==> src/rtl/game_pkg.sv <==
// Shared encodings for the snake game controller: game states, directions
// and the reverse-direction helper.
package game_pkg;

  typedef enum logic [1:0] {
    ST_IDLE  = 2'd0,
    ST_RUN   = 2'd1,
    ST_PAUSE = 2'd2,
    ST_OVER  = 2'd3
  } game_state_t;

  typedef enum logic [1:0] {
    DIR_UP    = 2'd0,
    DIR_RIGHT = 2'd1,
    DIR_DOWN  = 2'd2,
    DIR_LEFT  = 2'd3
  } dir_t;

  // Opposite directions differ only in bit 1.
  function automatic logic [1:0] dir_reverse(input logic [1:0] d);
    return d ^ 2'd2;
  endfunction

endpackage

==> src/rtl/dir_queue.sv <==
// Two-entry buffer of pending direction changes. A request is dropped when it
// repeats or reverses the last queued direction (or ref_dir when empty).
module dir_queue
  import game_pkg::*;
(
  input  logic       clk,
  input  logic       rst_n,
  input  logic       push,
  input  logic [1:0] dir_in,
  input  logic [1:0] ref_dir,
  input  logic       pop,
  input  logic       flush,
  output logic [1:0] head,
  output logic       empty,
  output logic       full
);

  logic [1:0] q0, q1;
  logic [1:0] count;
  logic [1:0] cmp_dir;
  logic       accept;
  logic       pop_eff;

  assign empty   = (count == 2'd0);
  assign full    = (count == 2'd2);
  assign head    = q0;
  assign cmp_dir = (count == 2'd2) ? q1 : (count == 2'd1) ? q0 : ref_dir;
  assign accept  = push && !full && (dir_in != cmp_dir) && (dir_in != dir_reverse(cmp_dir));
  assign pop_eff = pop && !empty;

  // A same-cycle push into an empty queue is never what gets popped.
  always_ff @(posedge clk or negedge rst_n) begin
    if (!rst_n) begin
      q0    <= DIR_RIGHT;
      q1    <= DIR_RIGHT;
      count <= 2'd0;
    end else if (flush) begin
      count <= 2'd0;
    end else begin
      case ({pop_eff, accept})
        2'b11: q0 <= dir_in;
        2'b10: begin
          q0    <= q1;
          count <= count - 2'd1;
        end
        2'b01: begin
          if (count == 2'd0) q0 <= dir_in;
          else               q1 <= dir_in;
          count <= count + 2'd1;
        end
        default: ;
      endcase
    end
  end

endmodule

==> src/rtl/game_controller.sv <==
// Snake game sequencer: state machine, step-rate timer with speed-up, score.
// Define GAME_HISCORE_EN to add the hiscore output.
module game_controller
  import game_pkg::*;
#(
  parameter int TICK_INIT       = 12000000,
  parameter int TICK_MIN        = 3000000,
  parameter int TICK_STEP       = 1000000,
  parameter int FOODS_PER_LEVEL = 4,
  parameter int SCORE_BITS      = 10
) (
  input  logic                  clk,
  input  logic                  rst_n,
  input  logic                  start_req,
  input  logic                  pause_req,
  input  logic                  dir_valid,
  input  logic [1:0]            dir_in,
  input  logic                  field_ate,
  input  logic                  field_dead,
  output logic                  field_start,
  output logic                  field_step,
  output logic [1:0]            field_dir,
  output logic [1:0]            state,
  output logic [SCORE_BITS-1:0] score,
  output logic [3:0]            level
`ifdef GAME_HISCORE_EN
  ,
  output logic [SCORE_BITS-1:0] hiscore
`endif
);

  localparam int CNT_W  = $clog2(TICK_INIT);
  localparam int PER_W  = $clog2(TICK_INIT + 1);
  localparam int FOOD_W = $clog2(FOODS_PER_LEVEL + 1);

  logic [1:0]            rst_pipe;
  logic                  rst_sync_n;
  game_state_t           st;
  logic [CNT_W-1:0]      cnt;
  logic [PER_W-1:0]      period;
  logic [PER_W-1:0]      period_m1;
  logic [FOOD_W-1:0]     food_cnt;
  logic                  running, dead_hit, active, wrap, ate_now, q_push, q_pop;
  logic [1:0]            q_head, step_dir;
  logic                  q_empty, q_full;
  logic [SCORE_BITS-1:0] score_inc;

  always_ff @(posedge clk or negedge rst_n) begin
    if (!rst_n) rst_pipe <= 2'b00;
    else        rst_pipe <= {rst_pipe[0], 1'b1};
  end
  assign rst_sync_n = rst_pipe[1];

  function automatic logic [PER_W-1:0] next_period(input logic [PER_W-1:0] p);
    if (32'(p) >= 32'(TICK_MIN + TICK_STEP)) return PER_W'(32'(p) - 32'(TICK_STEP));
    else                                     return PER_W'(TICK_MIN);
  endfunction

  assign running   = (st == ST_RUN);
  assign dead_hit  = field_dead && (st == ST_RUN || st == ST_PAUSE);
  // The timer runs in any cycle that stays in or re-enters RUN.
  assign active    = !start_req && !dead_hit &&
                     ((running && !pause_req) || (st == ST_PAUSE && pause_req));
  assign period_m1 = period - PER_W'(1);
  assign wrap      = (PER_W'(cnt) >= period_m1);
  assign ate_now   = running && field_ate && !start_req;
  assign q_pop     = active && wrap;
  assign q_push    = dir_valid && running && !start_req && !dead_hit && !q_full;
  assign step_dir  = q_empty ? field_dir : q_head;
  assign score_inc = (&score) ? score : score + SCORE_BITS'(1);
  assign state     = st;

  dir_queue u_dir_queue (
    .clk     (clk),
    .rst_n   (rst_sync_n),
    .push    (q_push),
    .dir_in  (dir_in),
    .ref_dir (field_dir),
    .pop     (q_pop),
    .flush   (start_req),
    .head    (q_head),
    .empty   (q_empty),
    .full    (q_full)
  );

  always_ff @(posedge clk or negedge rst_sync_n) begin
    if (!rst_sync_n) begin
      st          <= ST_IDLE;
      field_start <= 1'b0;
      field_step  <= 1'b0;
      field_dir   <= DIR_RIGHT;
      score       <= '0;
      level       <= 4'd0;
      period      <= PER_W'(TICK_INIT);
      cnt         <= '0;
      food_cnt    <= '0;
    end else begin
      field_start <= 1'b0;
      field_step  <= 1'b0;
      if (start_req) begin
        field_start <= 1'b1;
        st          <= ST_RUN;
        field_dir   <= DIR_RIGHT;
        score       <= '0;
        level       <= 4'd0;
        period      <= PER_W'(TICK_INIT);
        cnt         <= '0;
        food_cnt    <= '0;
      end else begin
        if (dead_hit)                         st <= ST_OVER;
        else if (running && pause_req)        st <= ST_PAUSE;
        else if (st == ST_PAUSE && pause_req) st <= ST_RUN;

        if (active) begin
          if (wrap) begin
            cnt        <= '0;
            field_step <= 1'b1;
            field_dir  <= step_dir;
          end else begin
            cnt <= cnt + CNT_W'(1);
          end
        end

        // A shortened period is picked up by the >= compare in wrap.
        if (ate_now) begin
          score <= score_inc;
          if (food_cnt == FOOD_W'(FOODS_PER_LEVEL - 1)) begin
            food_cnt <= '0;
            if (level != 4'hf) level <= level + 4'd1;
            period <= next_period(period);
          end else begin
            food_cnt <= food_cnt + FOOD_W'(1);
          end
        end
      end
    end
  end

`ifdef GAME_HISCORE_EN
  logic [SCORE_BITS-1:0] score_final;
  assign score_final = ate_now ? score_inc : score;

  always_ff @(posedge clk or negedge rst_sync_n) begin
    if (!rst_sync_n)
      hiscore <= '0;
    else if (dead_hit && !start_req && score_final > hiscore)
      hiscore <= score_final;
  end
`endif

endmodule

==> config.mk <==
export PLATFORM = ihp-sg13g2
export DESIGN_NAME = game_controller
export DESIGN_NICKNAME = d
export VERILOG_FILES = /design/src/rtl/game_pkg.sv /design/src/rtl/dir_queue.sv /design/src/rtl/game_controller.sv
export SDC_FILE = /design/constraint.sdc
export NUM_CORES = 1
export LEC_CHECK = 0
export BUFFER_PORTS_ARGS = -buffer_cell sg13g2_buf_1
export CELL_PAD_IN_SITES_DETAIL_PLACEMENT = 1
export CELL_PAD_IN_SITES_GLOBAL_PLACEMENT = 1
export CORE_UTILIZATION = 44
export CTS_CLUSTER_DIAMETER = 30
export DETAILED_ROUTE_END_ITERATION = 7
export PLACE_DENSITY = 0.82
export RECOVER_POWER = 100
export SLEW_MARGIN = 20
export SYNTH_ARGS = -nofsm -noshare
export SYNTH_HDL_FRONTEND = slang
export SYNTH_SLANG_ARGS = --single-unit
==> constraint.sdc <==
create_clock -name clk -period 2 [get_ports clk]
set_input_delay 0.4 -clock clk [delete_from_list [all_inputs] [get_ports clk]]
set_output_delay 0.4 -clock clk [all_outputs]
set_load 0.01 [all_outputs]
==> impl_metrics.yaml, run 1 <==
critical_path:
  reg2reg_slack_ns: -0.54
  cp-end-kind: "flip-flop"
  crit_chain: "nand3b_1 > nor3_2 > buf_8 > nand3_1 > mux2_2 > a21oi_1 > o21ai_1 > buf_2 > o21ai_1 > a221oi_1 > buf_2 > a21oi_2 > buf_8 > buf_16 > nand4_1 > o21ai_1"
  cp_slowest_cell: "nand3b_1"
  rr_startpoint: "period[10]"
  crit_path_start_kind: "flip-flop"
  critPathMaxFanout: 8
  crit_path_start: "period[10]"
  crit_required_ns: 2.14
  crit_buf_inv: 5
  critPathTopFamily: "compound AO/OA/AOI/OAI gates"
  crit_top_cell: "o21ai_1"
  worstPathArrival_ns: 2.68
  crit_type: "reg2reg"
  slowest_delay_ns: 0.21
sta:
  min_period_ns: 2.54
  fin_ws_ns: -0.544
  drv_fanout: 1
  finalSetupViolations: 34
  tns_ns: -13.13
  finClkSkew_ns: 0.0169
  fin_crit_sh_pct: 127
  final_max_slew_viol_count: 0
  rsz0062_at_grt: "yes"
  worst_pin_slew_ns: 0.492
  fmax_ghz: 0.393
  hold_violations: 0
  slew_headroom_pct: 80.4
clock_network:
  root_buffer: "buf_8"
  clock_latency_ns: 0.31
  clkSlewWorstSetupHoldPaths_ns: 0.03
  clockBufferDepth: 2
  clock_sinks: 73
  tritoncts: "built"
  cts_buffers: 17
  postCtsHoldBufs: 0
  h-tree-depth: 4
floorplanning:
  tap_cells: 0
  die_width_um: 174
  core_area_mm2: 0.0189
  die_h_um: 174
  dieArea_mm2: 0.0304
  rows: 36
  top_level_ports: 29
  start_util_pct: 45.2
global_routing:
  grt_pass1_wl_um: 30600
  grt_pass1_vias: 4740
  overflow: 0
  grt_max_degree: 17
  grt.total_usage_pct: 8.61
  grt_antenna_before_repair: 0
place:
  numPortBuffers: 28
  place_inst: 683
  dp_hpwl_um: 13800
  place_congestion: 0.492
cells_and_area:
  final_cell_mix: "buf_1 (130), dfrbpq_1 (70), nor2_1 (58)"
  antenna_cells: 0
  utilization_pct: 54.7
  nets: 730
  drive_gt1_share_pct: 9.92
  stdcell_count: 726
  seq_area_mm2: 0.00358
  synthToLayoutAreaGrowth_pct: 21.2
  num-fill-cells: 1311
  multi_input_area_mm2: 0.00438
  final_common_cell: "buf_1"
yosys:
  synth_top_cells_by_area: "dfrbpq_1 (42%), a21oi_1 (6.1%), o21ai_1 (5.9%), nor2_1 (5.0%), nand3_1 (3.5%)"
  ys_types: 34
  syn-num-nets: 601
  synthCells: 592
  yosys_warnings: 1
  ys_seq_elements: 73
  ys_seq_area_share_pct: 41.9
  syn_area_per_cell_um2: 14.4
  synth_top_area_share_pct: 41.9
  yosysTopAreaCell: "dfrbpq_1"
  ys.flop_type: "dfrbpq_1"
  synth_area_mm2: 0.00853
detailed_routing:
  wl_metal2_um: 12400
  drc: 0
  dr_total_vias: 5207
  metal4WireLength_um: 1950
  dr_wl_metal3_um: 8920
  vias_per_cell: 7.17
  wl_um: 23300
  wl_per_cell_um: 32.0
  drt_pre_antenna_iters: 5
  drt_iter0_drc: 473
  top_layer: "Metal5"
  antenna_left: 0
job:
  drv_cap: 0
pwr:
  powerDensity_mw_per_mm2: 410
  irDropWorstVdd_v: 0.00813
  leakagePower_nw: 511
min_path:
  min_path_type: "reg2reg"
  hp-start: "rst_pipe[0]"
outcome:
  violations: "max-fanout violations, negative setup slack"
  outcome: "finished with violations"
==> registers in the layout (all words and copies together) (netlist names), 2 cells and up <==
register / count
u_dir_queue.head: 2
cnt: 24
field_dir: 2
u_dir_queue.count: 2
u_dir_queue.q1: 2
level: 4
food_cnt: 3
period: 18
score: 10
rst_pipe: 2
state: 2
==> through the flow <==
step	instance area, um2	setup WS (ns)	power (mW)	hold WS (ns)
2_1_floorplan	8550	-0.0468	2.37	0.184
3_3_place_gp	9180	-0.0634	2.45	0.187
3_5_place_dp	9180	-0.112	2.47	0.190
4_1_cts	10000	-0.169	4.20	0.197
5_1_grt	10300	-0.604	4.35	0.221
6_report	10300	-0.544	4.24	0.220
==> area by class of cell <==
| class | instances | area share, % |
|---|---|---|
| Clock buffer | 17 | 7.25 |
| Clock inverter | 7 | 0.369 |
| Inverter | 41 | 2.16 |
| Multi-Input combinational cell | 432 | 42.4 |
| Sequential cell | 73 | 34.7 |
| Tie cell | 1 | 0.0702 |
| Timing Repair Buffer | 155 | 13.1 |
==> cells by family after synthesis <==
family                 synth area share, %
other                               0.0851
AO/OA/AOI/OAI                         17.4
flip-flops                            41.9
buffers and inverters                 7.96
AND/OR/NAND/NOR                       27.2
multiplexers                          2.55
XOR/XNOR                              2.89
==> power breakdown <==
| part | internal [mW] | switching (mW) | total (mW) |
|---|---|---|---|
| Combinational | 0.147 | 0.186 | 0.334 |
| Sequential | 2.10 | 0.0513 | 2.15 |
| Clock | 1.21 | 0.549 | 1.76 |
| Total | 3.45 | 0.787 | 4.24 |
==> synth_stat cells (13+ instances only) <==
library cell,number
dfrbpq_1,73
nor2_1,59
a21oi_1,57
o21ai_1,55
inv_1,41
nand2_1,39
nand3_1,33
buf_1,26
nand2b_1,19
nand4_1,18
a22oi_1,17
a221oi_1,15
nor3_1,15
and2_1,13
nor2b_1,13
xnor2_1,13
==> repair_timing <==
item,CTS,global route
gates resized for setup,8,32
hold endpoints to repair,0,0
endpoints found under the setup margin,33,37
setup buffers,6,14
pin swaps,6,28
==> routing by layer <==
layer,up-vias,global-route usage (%)
Metal5,-,0
Metal4,4,0.0298
Metal3,268,12.2
Metal2,2549,23.7
Metal1,2386,-
==> worst paths after layout <==
path                          endpoint  depth (start not counted)
min                        rst_pipe[1]                          0
max in group asynchronous   period[10]                          2
min reg2reg                rst_pipe[1]                          0
max reg2reg                     cnt[2]                         16
max                             cnt[2]                         16
min in group asynchronous  rst_pipe[1]                          1
Note: power is estimated with default switching activity, not from simulation.
==> run 2: changes to the inputs <==
--- a/config.mk
+++ b/config.mk
@@ -13,6 +13,7 @@
 export DETAILED_ROUTE_END_ITERATION = 7
 export PLACE_DENSITY = 0.82
 export RECOVER_POWER = 100
+export SKIP_LAST_GASP = 1
 export SLEW_MARGIN = 20
 export SYNTH_ARGS = -nofsm -noshare
 export SYNTH_HDL_FRONTEND = slang
==> constraint.sdc (replaced) <==
create_clock -name clk -period 2 [get_ports clk]
set_input_delay 0.4 -clock clk [delete_from_list [all_inputs] [get_ports clk]]
set_output_delay 0.4 -clock clk [all_outputs]
set_load 0.1 [all_outputs]
==> run 2 against run 1 <==
  * The flow still finishes with violations (max-fanout violations, negative setup slack)
  * Register-to-register slack better by 0.04 ns
  * Die area unchanged
  * Non-clock buffer count unchanged
  * Sequential share of layout area about the same
  * Total power up 0.96%
  * Design area about the same
  * Sequential power about the same
  * Via count down 0.27%
  * Setup slack better by 0.045 ns
  * First-iteration DRC count up 4.9%
  * Wire length up 0.89%
  * Combinational power up 7.5%
  * Largest cell class unchanged
==> impl_metrics.yaml, run 2 (synthesis gave the netlist of run 1 again) <==
pwr:
  power.total_mw: 4.28
  p_seq_share_pct: 50.2
  power_switching_share_pct: 19.3
  powerDensity_mw_per_mm2: 414
  power_frac_clock_pct: 41.4
  p_switching_mw: 0.828
  p_int_mw: 3.45
  irDropWorstVdd_v: 0.00515
  comb_power_share_pct: 8.4
  leakagePower_nw: 512
sta:
  slew_headroom_pct: 80.6
  final_max_slew_viol_count: 0
  fmax_ghz: 0.400
  worst_pin_slew_ns: 0.487
  finalSetupViolations: 34
  drv_fanout: 1
  fin_crit_sh_pct: 125
  fin_ws_ns: -0.499
  hold_ws_ns: 0.199
  finClkSkew_ns: 0.0104
  rsz0062_at_grt: "yes"
  hold_violations: 0
  min_period_ns: 2.50
clock_network:
  clock_latency_ns: 0.30
  clock_sinks: 73
  clockBufferDepth: 2
  root_buffer: "buf_8"
  cts_buffers: 17
  tritoncts: "built"
  postCtsHoldBufs: 0
  h-tree-depth: 4
  clkSlewWorstSetupHoldPaths_ns: 0.03
min_path:
  min_path_cells: 0
  holdPathEnd: "rst_pipe[1]"
  min_path_type: "reg2reg"
  hp-start: "rst_pipe[0]"
cells_and_area:
  antenna_cells: 0
  final_common_cell: "buf_1"
  largestRegisters: "cnt (24), period (18), score (10)"
  num-fill-cells: 1309
  regMostFlops: "cnt"
  multi_input_area_mm2: 0.00437
  nets: 730
  final_cell_mix: "buf_1 (130), dfrbpq_1 (70), nor2_1 (58)"
  drive_gt1_share_pct: 9.78
  synthToLayoutAreaGrowth_pct: 21.1
  seq_area_mm2: 0.00358
  largest_reg_flops: 24
critical_path:
  critPathMaxFanout: 8
  crit_buf_inv: 7
  rr_startpoint: "period[9]"
  cp_slowest_cell: "nand3b_1"
  crit_type: "reg2reg"
  slowest_delay_ns: 0.22
  regToRegEndpoint: "cnt[23]"
  reg2reg_slack_ns: -0.50
  crit_path_start_kind: "flip-flop"
  crit_top_cell: "buf_2"
  crit_chain: "nand3b_1 > buf_2 > or3_1 > nor4_2 > a221oi_1 > buf_1 > a21oi_2 > o21ai_1 > buf_2 > o21ai_1 > a221oi_1 > buf_2 > a21oi_2 > buf_8 > buf_2 > buf_8 > nand3_1 > a21oi_2"
  cp-end-kind: "flip-flop"
  worstPathArrival_ns: 2.67
  crit_required_ns: 2.17
  critPathTopFamily: "buffers and inverters"
  reg2regPathDepth: 18
detailed_routing:
  wl_um: 23500
  drt_pre_antenna_iters: 5
  wl_per_cell_um: 32.3
  drc: 0
  wl_metal2_um: 12100
  vias_per_cell: 7.15
  antenna_left: 0
  drt_iter0_drc: 496
  dr_total_vias: 5193
  metal4WireLength_um: 2540
  dr_wl_metal3_um: 8820
global_routing:
  grt_antenna_before_repair: 0
  overflow: 0
  grt_pass1_wl_um: 30600
  grt_pass1_vias: 4740
  grt.total_usage_pct: 8.61
  grt_max_degree: 17
floorplanning:
  dieArea_mm2: 0.0304
  tap_cells: 0
  die_width_um: 174
  rows: 36
  die_h_um: 174
  core_area_mm2: 0.0189
  start_util_pct: 45.2
  top_level_ports: 29
job:
  drv_cap: 0
place:
  dp_hpwl_um: 13800
  place_congestion: 0.492
  numPortBuffers: 28
outcome:
  violations: "max-fanout violations, negative setup slack"
  outcome: "finished with violations"
[run 2: layout make-up]
class	instances	area share (%)
Sequential cell	73	34.7
Multi-Input combinational cell	432	42.3
Clock inverter	7	0.369
Inverter	41	2.16
Tie cell	1	0.0703
Clock buffer	17	7.25
Timing Repair Buffer	155	13.1
[run 2: per-layer routing]
| layer | vias to the layer above | share of wire (%) | track usage (%) |
|---|---|---|---|
| Metal4 | 6 | 11 | 0.0298 |
| Metal5 | - | 0.22 | 0 |
| Metal3 | 315 | 38 | 12.2 |
| Metal2 | 2485 | 51 | 23.7 |
| Metal1 | 2387 | - | - |
[run 2: power by group through the flow]
stage	logic, mW	registers [mW]	clock network (mW)
5_1_grt	0.386	2.16	1.83
3_3_place_gp	0.312	2.16	0
6_report	0.359	2.15	1.77
4_1_cts	0.335	2.14	1.74
2_1_floorplan	0.208	2.18	0
3_5_place_dp	0.329	2.16	0
[run 2: worst max path at each step]
stage | slack, ns | depth (start not counted) | end | start
CTS | -0.17 | 15 | cnt[2] | period[10]
finish | -0.50 | 18 | cnt[23] | period[9]
global route | -0.62 | 18 | cnt[6] | period[9]
detailed placement | -0.11 | 14 | cnt[17] | period[12]
global placement | -0.06 | 14 | cnt[17] | period[13]
floorplan | -0.05 | 15 | field_dir[0] | period[6]
[run 2: metrics by stage]
stage	instances	TNS [ns]	setup slack, ns	utilization, %	area [um2]
floorplan	592	-0.187	-0.0471	-	8550
detailed placement	683	-2.33	-0.112	48.6	9180
global placement	683	-0.577	-0.0634	48.6	9180
finish	726	-13.56	-0.499	54.7	10300
CTS	712	-3.46	-0.169	53.2	10000
global route	726	-17.56	-0.617	54.7	10300
[run 2: timing repair]
| action | CTS | global route |
|---|---|---|
| resized for setup | 8 | 31 |
| pin swaps | 6 | 28 |
| setup buffers | 6 | 14 |
| setup endpoints to repair | 33 | 37 |
